File: src/rtl/ksa_ft_pkg.sv
// Shared types and default geometry for the fault-tolerant Kogge-Stone sequencer.
package ksa_ft_pkg;

  localparam int KSA_WIDTH = 16;
  localparam int KSA_SEG_W = 4;
  localparam int KSA_SEGS  = 4;

  typedef enum logic [1:0] {
    IDLE  = 2'd0,
    SWEEP = 2'd1,
    CAPT  = 2'd2,
    OUT   = 2'd3
  } ksa_state_e;

endpackage

File: src/rtl/ksa_ft_status.sv
// Golden-sum reference, speculative/corrected mismatch flags and saturating fault counter.
module ksa_ft_status
  import ksa_ft_pkg::*;
#(
  parameter int WIDTH  = KSA_WIDTH,
  parameter int FCNT_W = 8
) (
  input  logic              clk,
  input  logic              rst,
  input  logic              load,
  input  logic [WIDTH-1:0]  a,
  input  logic [WIDTH-1:0]  b,
  input  logic              cin,
  input  logic              capture,
  input  logic [WIDTH-1:0]  corrected_sum,
  input  logic [WIDTH-1:0]  uncorrected_sum,
  input  logic              corrected_cout,
  output logic [WIDTH-1:0]  out_sum,
  output logic              out_cout,
  output logic              fault_detected,
  output logic              residual_error,
  output logic [FCNT_W-1:0] fault_count
);

  logic [WIDTH:0] golden;
  logic           mismatch;
  logic           residual;

  assign mismatch = (uncorrected_sum != corrected_sum);
  assign residual = ({corrected_cout, corrected_sum} != golden);

  always_ff @(posedge clk) begin
    if (rst) begin
      golden         <= '0;
      out_sum        <= '0;
      out_cout       <= 1'b0;
      fault_detected <= 1'b0;
      residual_error <= 1'b0;
      fault_count    <= '0;
    end else begin
      if (load) begin
        golden <= {1'b0, a} + {1'b0, b} + {{WIDTH{1'b0}}, cin};
      end
      if (capture) begin
        out_sum        <= corrected_sum;
        out_cout       <= corrected_cout;
        fault_detected <= mismatch;
        residual_error <= residual;
        // A saturated counter stays pinned; the per-op flag still reports the fault.
        if (mismatch && (fault_count != {FCNT_W{1'b1}})) begin
          fault_count <= fault_count + 1'b1;
        end
      end
    end
  end

endmodule

File: src/rtl/ksa_ft_sequencer.sv
// Handshake front/back end that drives one correction sweep of the fault-correcting adder.
//   state | meaning
//   IDLE  | ready for operands; accept latches adder inputs and golden sum
//   SWEEP | correction_enable high, one cycle per segment
//   CAPT  | settling cycle, result and status captured at its end
//   OUT   | result presented until consumer accepts
module ksa_ft_sequencer
  import ksa_ft_pkg::*;
#(
  parameter int WIDTH  = KSA_WIDTH,
  parameter int SEG_W  = KSA_SEG_W,
  parameter int SEGS   = KSA_SEGS,
  parameter int FCNT_W = 8
) (
  input  logic              clk,
  input  logic              rst,
  input  logic              in_valid,
  output logic              in_ready,
  input  logic [WIDTH-1:0]  in_a,
  input  logic [WIDTH-1:0]  in_b,
  input  logic              in_cin,
  output logic [WIDTH-1:0]  adder_a,
  output logic [WIDTH-1:0]  adder_b,
  output logic              adder_cin,
  output logic              adder_corr_en,
  input  logic [WIDTH-1:0]  adder_corrected_sum,
  input  logic [WIDTH-1:0]  adder_uncorrected_sum,
  input  logic              adder_cout,
  output logic              out_valid,
  input  logic              out_ready,
  output logic [WIDTH-1:0]  out_sum,
  output logic              out_cout,
  output logic              fault_detected,
  output logic              residual_error,
  output logic [FCNT_W-1:0] fault_count
);

  localparam int STEP_W = (SEGS > 1) ? $clog2(SEGS) : 1;
  localparam logic [STEP_W-1:0] LAST_STEP = STEP_W'(SEGS - 1);

  if (WIDTH != SEGS * SEG_W) begin : g_cfg_check
    $error("ksa_ft_sequencer: WIDTH must equal SEGS*SEG_W");
  end

  ksa_state_e        state, state_nxt;
  logic [STEP_W-1:0] step;
  logic              accept;
  logic              capture;

  always_comb begin
    state_nxt     = state;
    in_ready      = 1'b0;
    adder_corr_en = 1'b0;
    out_valid     = 1'b0;
    capture       = 1'b0;
    case (state)
      IDLE: begin
        in_ready = 1'b1;
        if (in_valid) state_nxt = SWEEP;
      end
      SWEEP: begin
        adder_corr_en = 1'b1;
        if (step == LAST_STEP) state_nxt = CAPT;
      end
      CAPT: begin
        capture   = 1'b1;
        state_nxt = OUT;
      end
      OUT: begin
        out_valid = 1'b1;
        if (out_ready) state_nxt = IDLE;
      end
      default: state_nxt = IDLE;
    endcase
  end

  assign accept = in_valid & in_ready;

  // step tracks the adder's internal segment counter, so it only advances on enables.
  always_ff @(posedge clk) begin
    if (rst) begin
      state     <= IDLE;
      step      <= '0;
      adder_a   <= '0;
      adder_b   <= '0;
      adder_cin <= 1'b0;
    end else begin
      state <= state_nxt;
      if (accept) begin
        adder_a   <= in_a;
        adder_b   <= in_b;
        adder_cin <= in_cin;
        step      <= '0;
      end else if (adder_corr_en) begin
        step <= step + 1'b1;
      end
    end
  end

  ksa_ft_status #(
    .WIDTH  (WIDTH),
    .FCNT_W (FCNT_W)
  ) u_status (
    .clk             (clk),
    .rst             (rst),
    .load            (accept),
    .a               (in_a),
    .b               (in_b),
    .cin             (in_cin),
    .capture         (capture),
    .corrected_sum   (adder_corrected_sum),
    .uncorrected_sum (adder_uncorrected_sum),
    .corrected_cout  (adder_cout),
    .out_sum         (out_sum),
    .out_cout        (out_cout),
    .fault_detected  (fault_detected),
    .residual_error  (residual_error),
    .fault_count     (fault_count)
  );

endmodule
File: config.mk
export PLATFORM = asap7
export DESIGN_NAME = ksa_ft_sequencer
export DESIGN_NICKNAME = d
export VERILOG_FILES = /design/src/rtl/ksa_ft_pkg.sv /design/src/rtl/ksa_ft_status.sv /design/src/rtl/ksa_ft_sequencer.sv
export SDC_FILE = /design/constraint.sdc
export NUM_CORES = 1
export LEC_CHECK = 0
export ABC_AREA = 1
export BUFFER_PORTS_ARGS = -buffer_cell BUFx2_ASAP7_75t_R
export CAP_MARGIN = 15
export CORE_MARGIN = 3
export CORE_UTILIZATION = 28
export CORNER = TC
export DETAILED_ROUTE_END_ITERATION = 6
export GPL_TIMING_DRIVEN = 0
export PLACE_DENSITY = 0.55
export RECOVER_POWER = 25
export REMOVE_ABC_BUFFERS = 1
export SLEW_MARGIN = 20
export SYNTH_ARGS = -nofsm -noshare
export SYNTH_HDL_FRONTEND = slang
export SYNTH_SLANG_ARGS = --single-unit
File: constraint.sdc
# times in ps, capacitances in fF
create_clock -name clk -period 285 [get_ports clk]
set_clock_uncertainty 10 [all_clocks]
set_input_delay 28.5 -clock clk [delete_from_list [all_inputs] [get_ports clk]]
set_output_delay 28.5 -clock clk [all_outputs]
set_load 10 [all_outputs]
==> results of run 1 <==
final cells by class:
cell class,count,area (um2)
Multi-Input combinational cell,348,41.1
Fill cell,1205,151
Sequential cell,81,23.6
Clock inverter,3,0.219
Clock buffer,12,1.76
Tap cell,114,3.32
Timing Repair Buffer,229,16.9
Inverter,96,4.83
worst max path at each step:
stage	from	end
after global placement	rst	u_status.golden[4]$_SDFFE_PP0P_
after CTS	state[0]$_SDFFE_PP0P_	u_status.golden[12]$_SDFFE_PP0P_
final	state[0]$_SDFFE_PP0P_	u_status.fault_count[5]$_SDFFE_PP0P_
after floorplan	state[1]$_SDFFE_PP0P_	u_status.fault_count[7]$_SDFFE_PP0P_
after global routing	state[1]$_SDFFE_PP0P_	u_status.fault_count[5]$_SDFFE_PP0P_
after detailed placement	rst	u_status.golden[4]$_SDFFE_PP0P_
kinds of logic (layout without fill, tap and decap cells):
kind of cell               count (synthesis)  after routing  share of synthesized area
adders and majority gates                  3              3                    0.00768
buffers and inverters                    112            340                     0.0835
AOI/OAI and AO/OA                        173            173                      0.284
and+or+nand+nor                          120            121                      0.172
DFF                                       81             81                      0.336
xor gates and xnor gates                  51             51                      0.117
flip-flops by register name (all words and copies together), names as in the netlist:
register	flops
u_status.golden	17
adder_a	16
adder_b	16
u_status.out_sum	16
u_status.fault_count	8
state	2
step	2
adder_cin	1
u_status.fault_detected	1
u_status.out_cout	1
u_status.residual_error	1
Yosys cell counts, types with 15 or more instances:
library cell,instances,share of area
BUFx2,15,0.016
INVx1,90,0.056
DFFHQNx1,81,0.34
NAND2x1,33,0.041
XNOR2x2,18,0.041
AOI21x1,39,0.065
OA21x2,39,0.057
AO22x1,37,0.069
AO21x1,21,0.026
XOR2x2,29,0.066
OAI21x1,24,0.040
NOR2x1,40,0.050
metrics by stage:
step                cells  hold WS [ps]   util
finish                883          5.85  0.378
global route          883          2.05  0.378
CTS                   877          3.52  0.376
detailed placement    770          47.2  0.338
global placement      770          46.4  0.338
floorplan             524          13.2      -
what timing repair did:
item / CTS / global route
setup buffers: 4 / 6
setup endpoints to repair: 70 / 11
hold buffers: 87 / 0
pin swaps: 1 / 1
cloned: 1 / 0
gates resized for setup: 14 / 2
endpoints found under the hold margin: 55 / 0
report_power, final:
part           switching [mW]  internal (mW)
sequential             0.0103          0.357
combinational           0.140          0.105
clock                   0.122          0.125
per-layer routing:
layer / GRT usage / share of wire / vias to the layer above
M1: - / - / 2209
M2: 0.0972 / 0.39 / 2842
M3: 0.0879 / 0.42 / 246
M4: 0.0339 / 0.13 / 66
M5: 0.0198 / 0.057 / 2
M6: 0 / 0 / 0
M7: 0 / 0 / -
placed cells by master (no fill, tap or decap), types with 5 or more instances in the layout:
cell type,Yosys,final
BUFx2,15,219
INVx1,90,86
DFFHQNx1,81,79
NOR2x1,40,39
OA21x2,39,39
AOI21x1,39,39
AO22x1,37,37
NAND2x1,33,33
XOR2x2,29,29
OAI21x1,24,24
AO21x1,21,21
XNOR2x2,18,18
NAND3x1,12,12
AND2x2,11,11
OAI22x1,10,10
BUFx4,0,9
BUFx3,1,9
NOR2x2,4,5
worst max-delay path: cells and delay by family, from the launching register on:
kind | cells | cell delay, ps
DFF | 1 | 85
and+or+nand+nor | 1 | 49
buffers and inverters | 2 | 58
AOI/OAI and AO/OA | 3 | 53
==> implementation parameters, run 1 <==
Parameter                              Value

Setup path
  Critical R2R Capture    u_status.fault_count[5]$_SDFFE_PP0P_
  CP peak stage delay    roughly 85 ps
  Max Fanout on Critical Path    18
  Crit start category    register
  Path depth of the worst reg2reg path    6
  CP max stage cell    DFFHQNx2
  Library cell appearing most often on the critical path    OAI21x1
  Setup Crit Path Kind    register to register
  Register-to-register setup slack    between 9 and 10 ps
  Ordered list of cells on the worst path    NAND2x2, INVx5, OAI21x1, BUFx3, OAI21x1, AOI21x1
  Crit path arrival time    approximately 320 ps
  Endpoint class of the critical path    register
  Crit path required time    ~330 ps
  Reg2Reg Launch Point    state[0]$_SDFFE_PP0P_

Run
  # Max-Cap Violations    0

Die
  Overall die area    roughly 480 um2
  Die Span X    roughly 22 um
  Boundary Pins    approximately 130
  Starting density of the core    0.289
  Area of the core    roughly 240 um2
  Die Span Y    between 20 and 25 um
  Number of rows in the core area    57

Final layout
  Net count reported at finish    837
  Synth-to-Final Area Change    30.6%
  Inserted Diodes    0
  Layout cell share with drive strength beyond 1    0.479
  Final instance area    91.8 um2

Place
  Cell area after placement    82.0 um2
  Final weighted congestion of routability-driven global placement    roughly 0.54
  Detail Placement HPWL    1.54 mm
  Port Buffers    132
  Post-placement setup slack    -155 ps

Min path
  Type of the tightest min-delay check    input pin to register
  Worst hold path endpoint    u_status.golden[0]$_SDFFE_PP0P_
  Hold path startpoint    in_cin
  Hold Crit Depth    4

Detailed routing
  Post-Route WL    a little under 2 mm
  M2 Wirelength    755 um
  Vias per cell    between 6 and 7
  Routed wire length on M4    between 200 and 250 um
  M3 wire length    817 um
  DRC    0
  Residual antenna-violating net count after detailed routing    0
  WL per Instance    approximately 2.2 um
  Pre-antenna DRT Iters    4
  Starting DRC count in detailed routing    86
  Total via count after detailed routing    ~5400

Timing
  Min Tclk post-route    276 ps
  Ratio of final minimum period to clock period    0.967
  Max_slew headroom    0.601
  Highest achievable clock rate    approximately 3600 MHz
  Final Hold Viols    0
  Least setup slack across all paths after layout    9.30 ps
  Setup TNS after final layout    0 ps
  Number of failing setup endpoints in the final timing report    0
  Setup repair after global routing missed its margin    yes
  Actual slew at the worst max-slew pin    128 ps
  Max-slew violations    0

Logic synthesis
  Post-synthesis sequential area ratio    0.336
  Total number of yosys warnings    1
  Proportion of register bits with asynchronous set or reset after synthesis    0
  Mapped Cells    540
  Number of distinct standard cells referenced by the synthesized netlist    35
  Count of state elements after synthesis    81
  Post-synth top flop    DFFHQNx1
  Total standard cell area after synthesis    70.2 um2
  Average cell area after synthesis    ~0.13 um2

Clocking
  TritonCTS clock tree    built
  Max H-tree Level    3
  Clock-pin transition on the worst setup and hold timing paths    26 ps
  Source-to-sink clock delay at the later pin of the worst-skew pair    around 66 ps
  CTS buffer count    9
  CTS sink count    around 80
  Clock root buffer    BUFx4
  CTS max path bufs    2

Pwr
  Static leakage    78.6 nW
  Final Total Pwr    0.860 mW
  Worst vdd ir    3.43 mV
  PD cells    9370 nW/um2

Status
  Outcome    complete, no violations

GRT
  Wire length of the first global-routing pass    between 2 and 3 mm
  Overall overflow remaining after global route    0
  Vias in the first global route    ~5400
  Pin count of the biggest net entering global routing    37
  Global routing usage summed across all routing layers    0.0484
Note: power is estimated with default switching activity, not from simulation.
==> inputs of run 2 (changes only) <==
- CORE_UTILIZATION: 28 -> 50
- PLACE_DENSITY: 0.55 -> 0.84
==> implementation parameters, run 2 (synthesis gave the netlist of run 1 again) <==
Parameter                              Value

Final layout
  Inserted Diodes    0 (unchanged)
  Top library cells by usage in the layout, fill and taps aside    BUFx2, INVx1, DFFHQNx1
  Layout cell share with drive strength beyond 1    0.479 (about the same)
  Synth-to-Final Area Change    29.7%
  Max reg flops    17 (unchanged)
  Net count reported at finish    838 (+0.12%)
  Fill cell total of the finished layout    652 (-46%)
  Most flops, register    u_status.golden
  Leading cell type in the layout, fill and taps excluded    BUFx2

Place
  Final weighted congestion of routability-driven global placement    0.545 (+0.59%)
  Post-placement setup slack    -133 ps (+21.9 ps)
  Detail Placement HPWL    1.36 mm (-12%)
  Port Buffers    132 (unchanged)

Detailed routing
  Post-Route WL    1.77 mm (-8.2%)
  Vias per cell    6.34 (+4.4%)
  Pre-antenna DRT Iters    4 (unchanged)
  WL per Instance    2.07 um (-5.5%)
  Residual antenna-violating net count after detailed routing    0 (unchanged)
  DRC    0 (unchanged)
  Starting DRC count in detailed routing    131 (+52%)
  Total via count after detailed routing    5434 (+1.3%)

Setup path
  Reg2Reg Launch Point    u_status.fault_count[2]$_SDFFE_PP0P_
  Path depth of the worst reg2reg path    10 (+4)
  Ordered list of cells on the worst path    INVx8, NAND2x2, NOR2x2, NAND2x2, NOR2x2, NAND2x2, NOR2x2, BUFx3, OAI21x1, AOI21x1
  Crit path arrival time    323 ps (+6 ps)
  CP peak stage delay    74 ps (-11 ps)
  CP max stage cell    DFFHQNx1
  Family with the most delay on the worst path    simple AND/OR/NAND/NOR gates
  Register-to-register setup slack    11 ps (about the same)
  Endpoint class of the critical path    register
  Setup Crit Path Kind    register to register
  Sum of buffers and inverters on the critical path    2 (unchanged)
  Crit path required time    333 ps (+7 ps)
  Logic depth of the worst setup path including buffers    10 (+4)
  Critical R2R Capture    u_status.fault_count[1]$_SDFFE_PP0P_
  Crit start category    register
  Max Fanout on Critical Path    6 (-12)

GRT
  Pin count of the biggest net entering global routing    37 (unchanged)
  Overall overflow remaining after global route    0 (unchanged)
  Vias in the first global route    5296 (-1.6%)
  Global routing usage summed across all routing layers    0.0665 (+0.0181)
  Wire length of the first global-routing pass    2.72 mm (-6.2%)

Status
  Outcome    complete, no violations

Clocking
  CTS max path bufs    2 (unchanged)
  Max H-tree Level    3 (unchanged)
  CTS sink count    81 (unchanged)
  Clock-pin transition on the worst setup and hold timing paths    26 ps (about the same)
  Source-to-sink clock delay at the later pin of the worst-skew pair    66 ps (about the same)
  Clock root buffer    BUFx4
  CTS buffer count    9 (unchanged)
  TritonCTS clock tree    built

Timing
  Setup TNS after final layout    0 ps (unchanged)
  Max-slew violations    0 (unchanged)
  Actual slew at the worst max-slew pin    124 ps (-3.55 ps)
  Min Tclk post-route    274 ps (-1.29 ps)
  Highest achievable clock rate    3640 MHz (+0.47%)
  Max_slew headroom    0.612 (+0.0111)
  Final Hold Viols    0 (unchanged)
  Number of failing setup endpoints in the final timing report    0 (unchanged)
  Least setup slack across all paths after layout    10.6 ps (+1.29 ps)
  Ratio of final minimum period to clock period    0.963 (-0.00454)

Pwr
  Combinational Power Share    0.281 (-0.005)
  Static leakage    78.4 nW (-0.31%)
  Clock group share of total power    0.299 (+0.012)
  Power Internal    0.604 mW (+2.9%)
  Switch Pwr    0.270 mW (-1.1%)
  Worst vdd ir    5.13 mV (+50%)
  Sequential group share of total power    0.420 (-0.007)
  Switching share of total power    0.309 (-0.00847)
  PD cells    9600 nW/um2 (+2.4%)
  Final Total Pwr    0.874 mW (+1.6%)

Die
  Die Span Y    17.9 um (-18%)
  Die Span X    17.9 um (-18%)
  Area of the core    137 um2 (-43%)
  Number of rows in the core area    43 (-25%)
  Starting density of the core    0.512 (+0.222)
  Boundary Pins    133 (unchanged)
  Overall die area    319 um2 (-33%)

Run
  # Max-Cap Violations    0 (unchanged)

Min path
  Hold Crit Depth    3 (-1)
  Worst hold path endpoint    u_status.golden[2]$_SDFFE_PP0P_
  Hold path startpoint    in_valid
  Type of the tightest min-delay check    input pin to register
-- run 2: cell count changes in the layout (fill, tap and decap cells not counted), sizes merged --
cell and change:
BUF +3, INV -1
-- run 2: how the worst max path moves through the flow --
stage	from	endpoint	slack, ps
2_1_floorplan	state[1]$_SDFFE_PP0P_	u_status.fault_count[7]$_SDFFE_PP0P_	-71
3_3_place_gp	rst	u_status.golden[4]$_SDFFE_PP0P_	-127
3_5_place_dp	rst	u_status.golden[4]$_SDFFE_PP0P_	-133
4_1_cts	u_status.fault_count[2]$_SDFFE_PP0P_	u_status.fault_count[1]$_SDFFE_PP0P_	0.8
5_1_grt	u_status.fault_count[2]$_SDFFE_PP0P_	u_status.fault_count[1]$_SDFFE_PP0P_	-1
6_report	u_status.fault_count[2]$_SDFFE_PP0P_	u_status.fault_count[1]$_SDFFE_PP0P_	11
-- run 2: routing by layer --
layer	vias up	global-route usage	routed length, um
M1	2214	-	-
M2	2805	0.139	659
M3	325	0.120	765
M4	82	0.0422	244
M5	8	0.0274	102
M6	0	0	0
M7	-	0	0
-- run 2: through the flow --
step / utilization / cell area [um2] / instances / hold slack [ps]
final: 0.663 / 91.1 / 857 / 7.23
after global placement: 0.591 / 81.2 / 742 / 46.0
after global routing: 0.663 / 91.1 / 857 / 4.13
after floorplan: - / 69.1 / 524 / 13.2
after detailed placement: 0.591 / 81.2 / 742 / 46.0
after CTS: 0.659 / 90.4 / 850 / 1.54
-- run 2: what timing repair did --
item                                    in CTS  in global routing
endpoints found under the hold margin       56                  1
gates resized for setup                      8                  3
cloned                                       1                  0
hold buffers                                87                  2
endpoints found under the setup margin      69                 25
setup buffers                                4                  5
pin swaps                                    1                  0
-- run 2: final cells by class --
class	instances	area, um2	share of cell area
clock buffer	14	2.04	0.0224
sequential	81	23.6	0.260
clock inverter	2	0.146	0.00160
tap	86	2.51	0.0275
inverter	96	4.77	0.0524
multi-input combinational	348	41.1	0.451
timing repair buffer	230	16.9	0.186
-- run 2: power by group through the flow --
stage | registers (mW) | clock network [mW] | logic, mW
after floorplan | 0.379 | 0 | 0.170
after global placement | 0.381 | 0 | 0.222
after detailed placement | 0.381 | 0 | 0.224
after CTS | 0.367 | 0.264 | 0.245
after global routing | 0.368 | 0.274 | 0.257
final | 0.367 | 0.261 | 0.246
-- run 2: worst register-to-register path: stages (launching register included) --
cell,delay [ps]
DFFHQNx1,74
INVx8,14
NAND2x2,18
NOR2x2,16
NAND2x2,19
NOR2x2,16
NAND2x2,18
NOR2x2,24
BUFx3,31
OAI21x1,15
AOI21x1,14
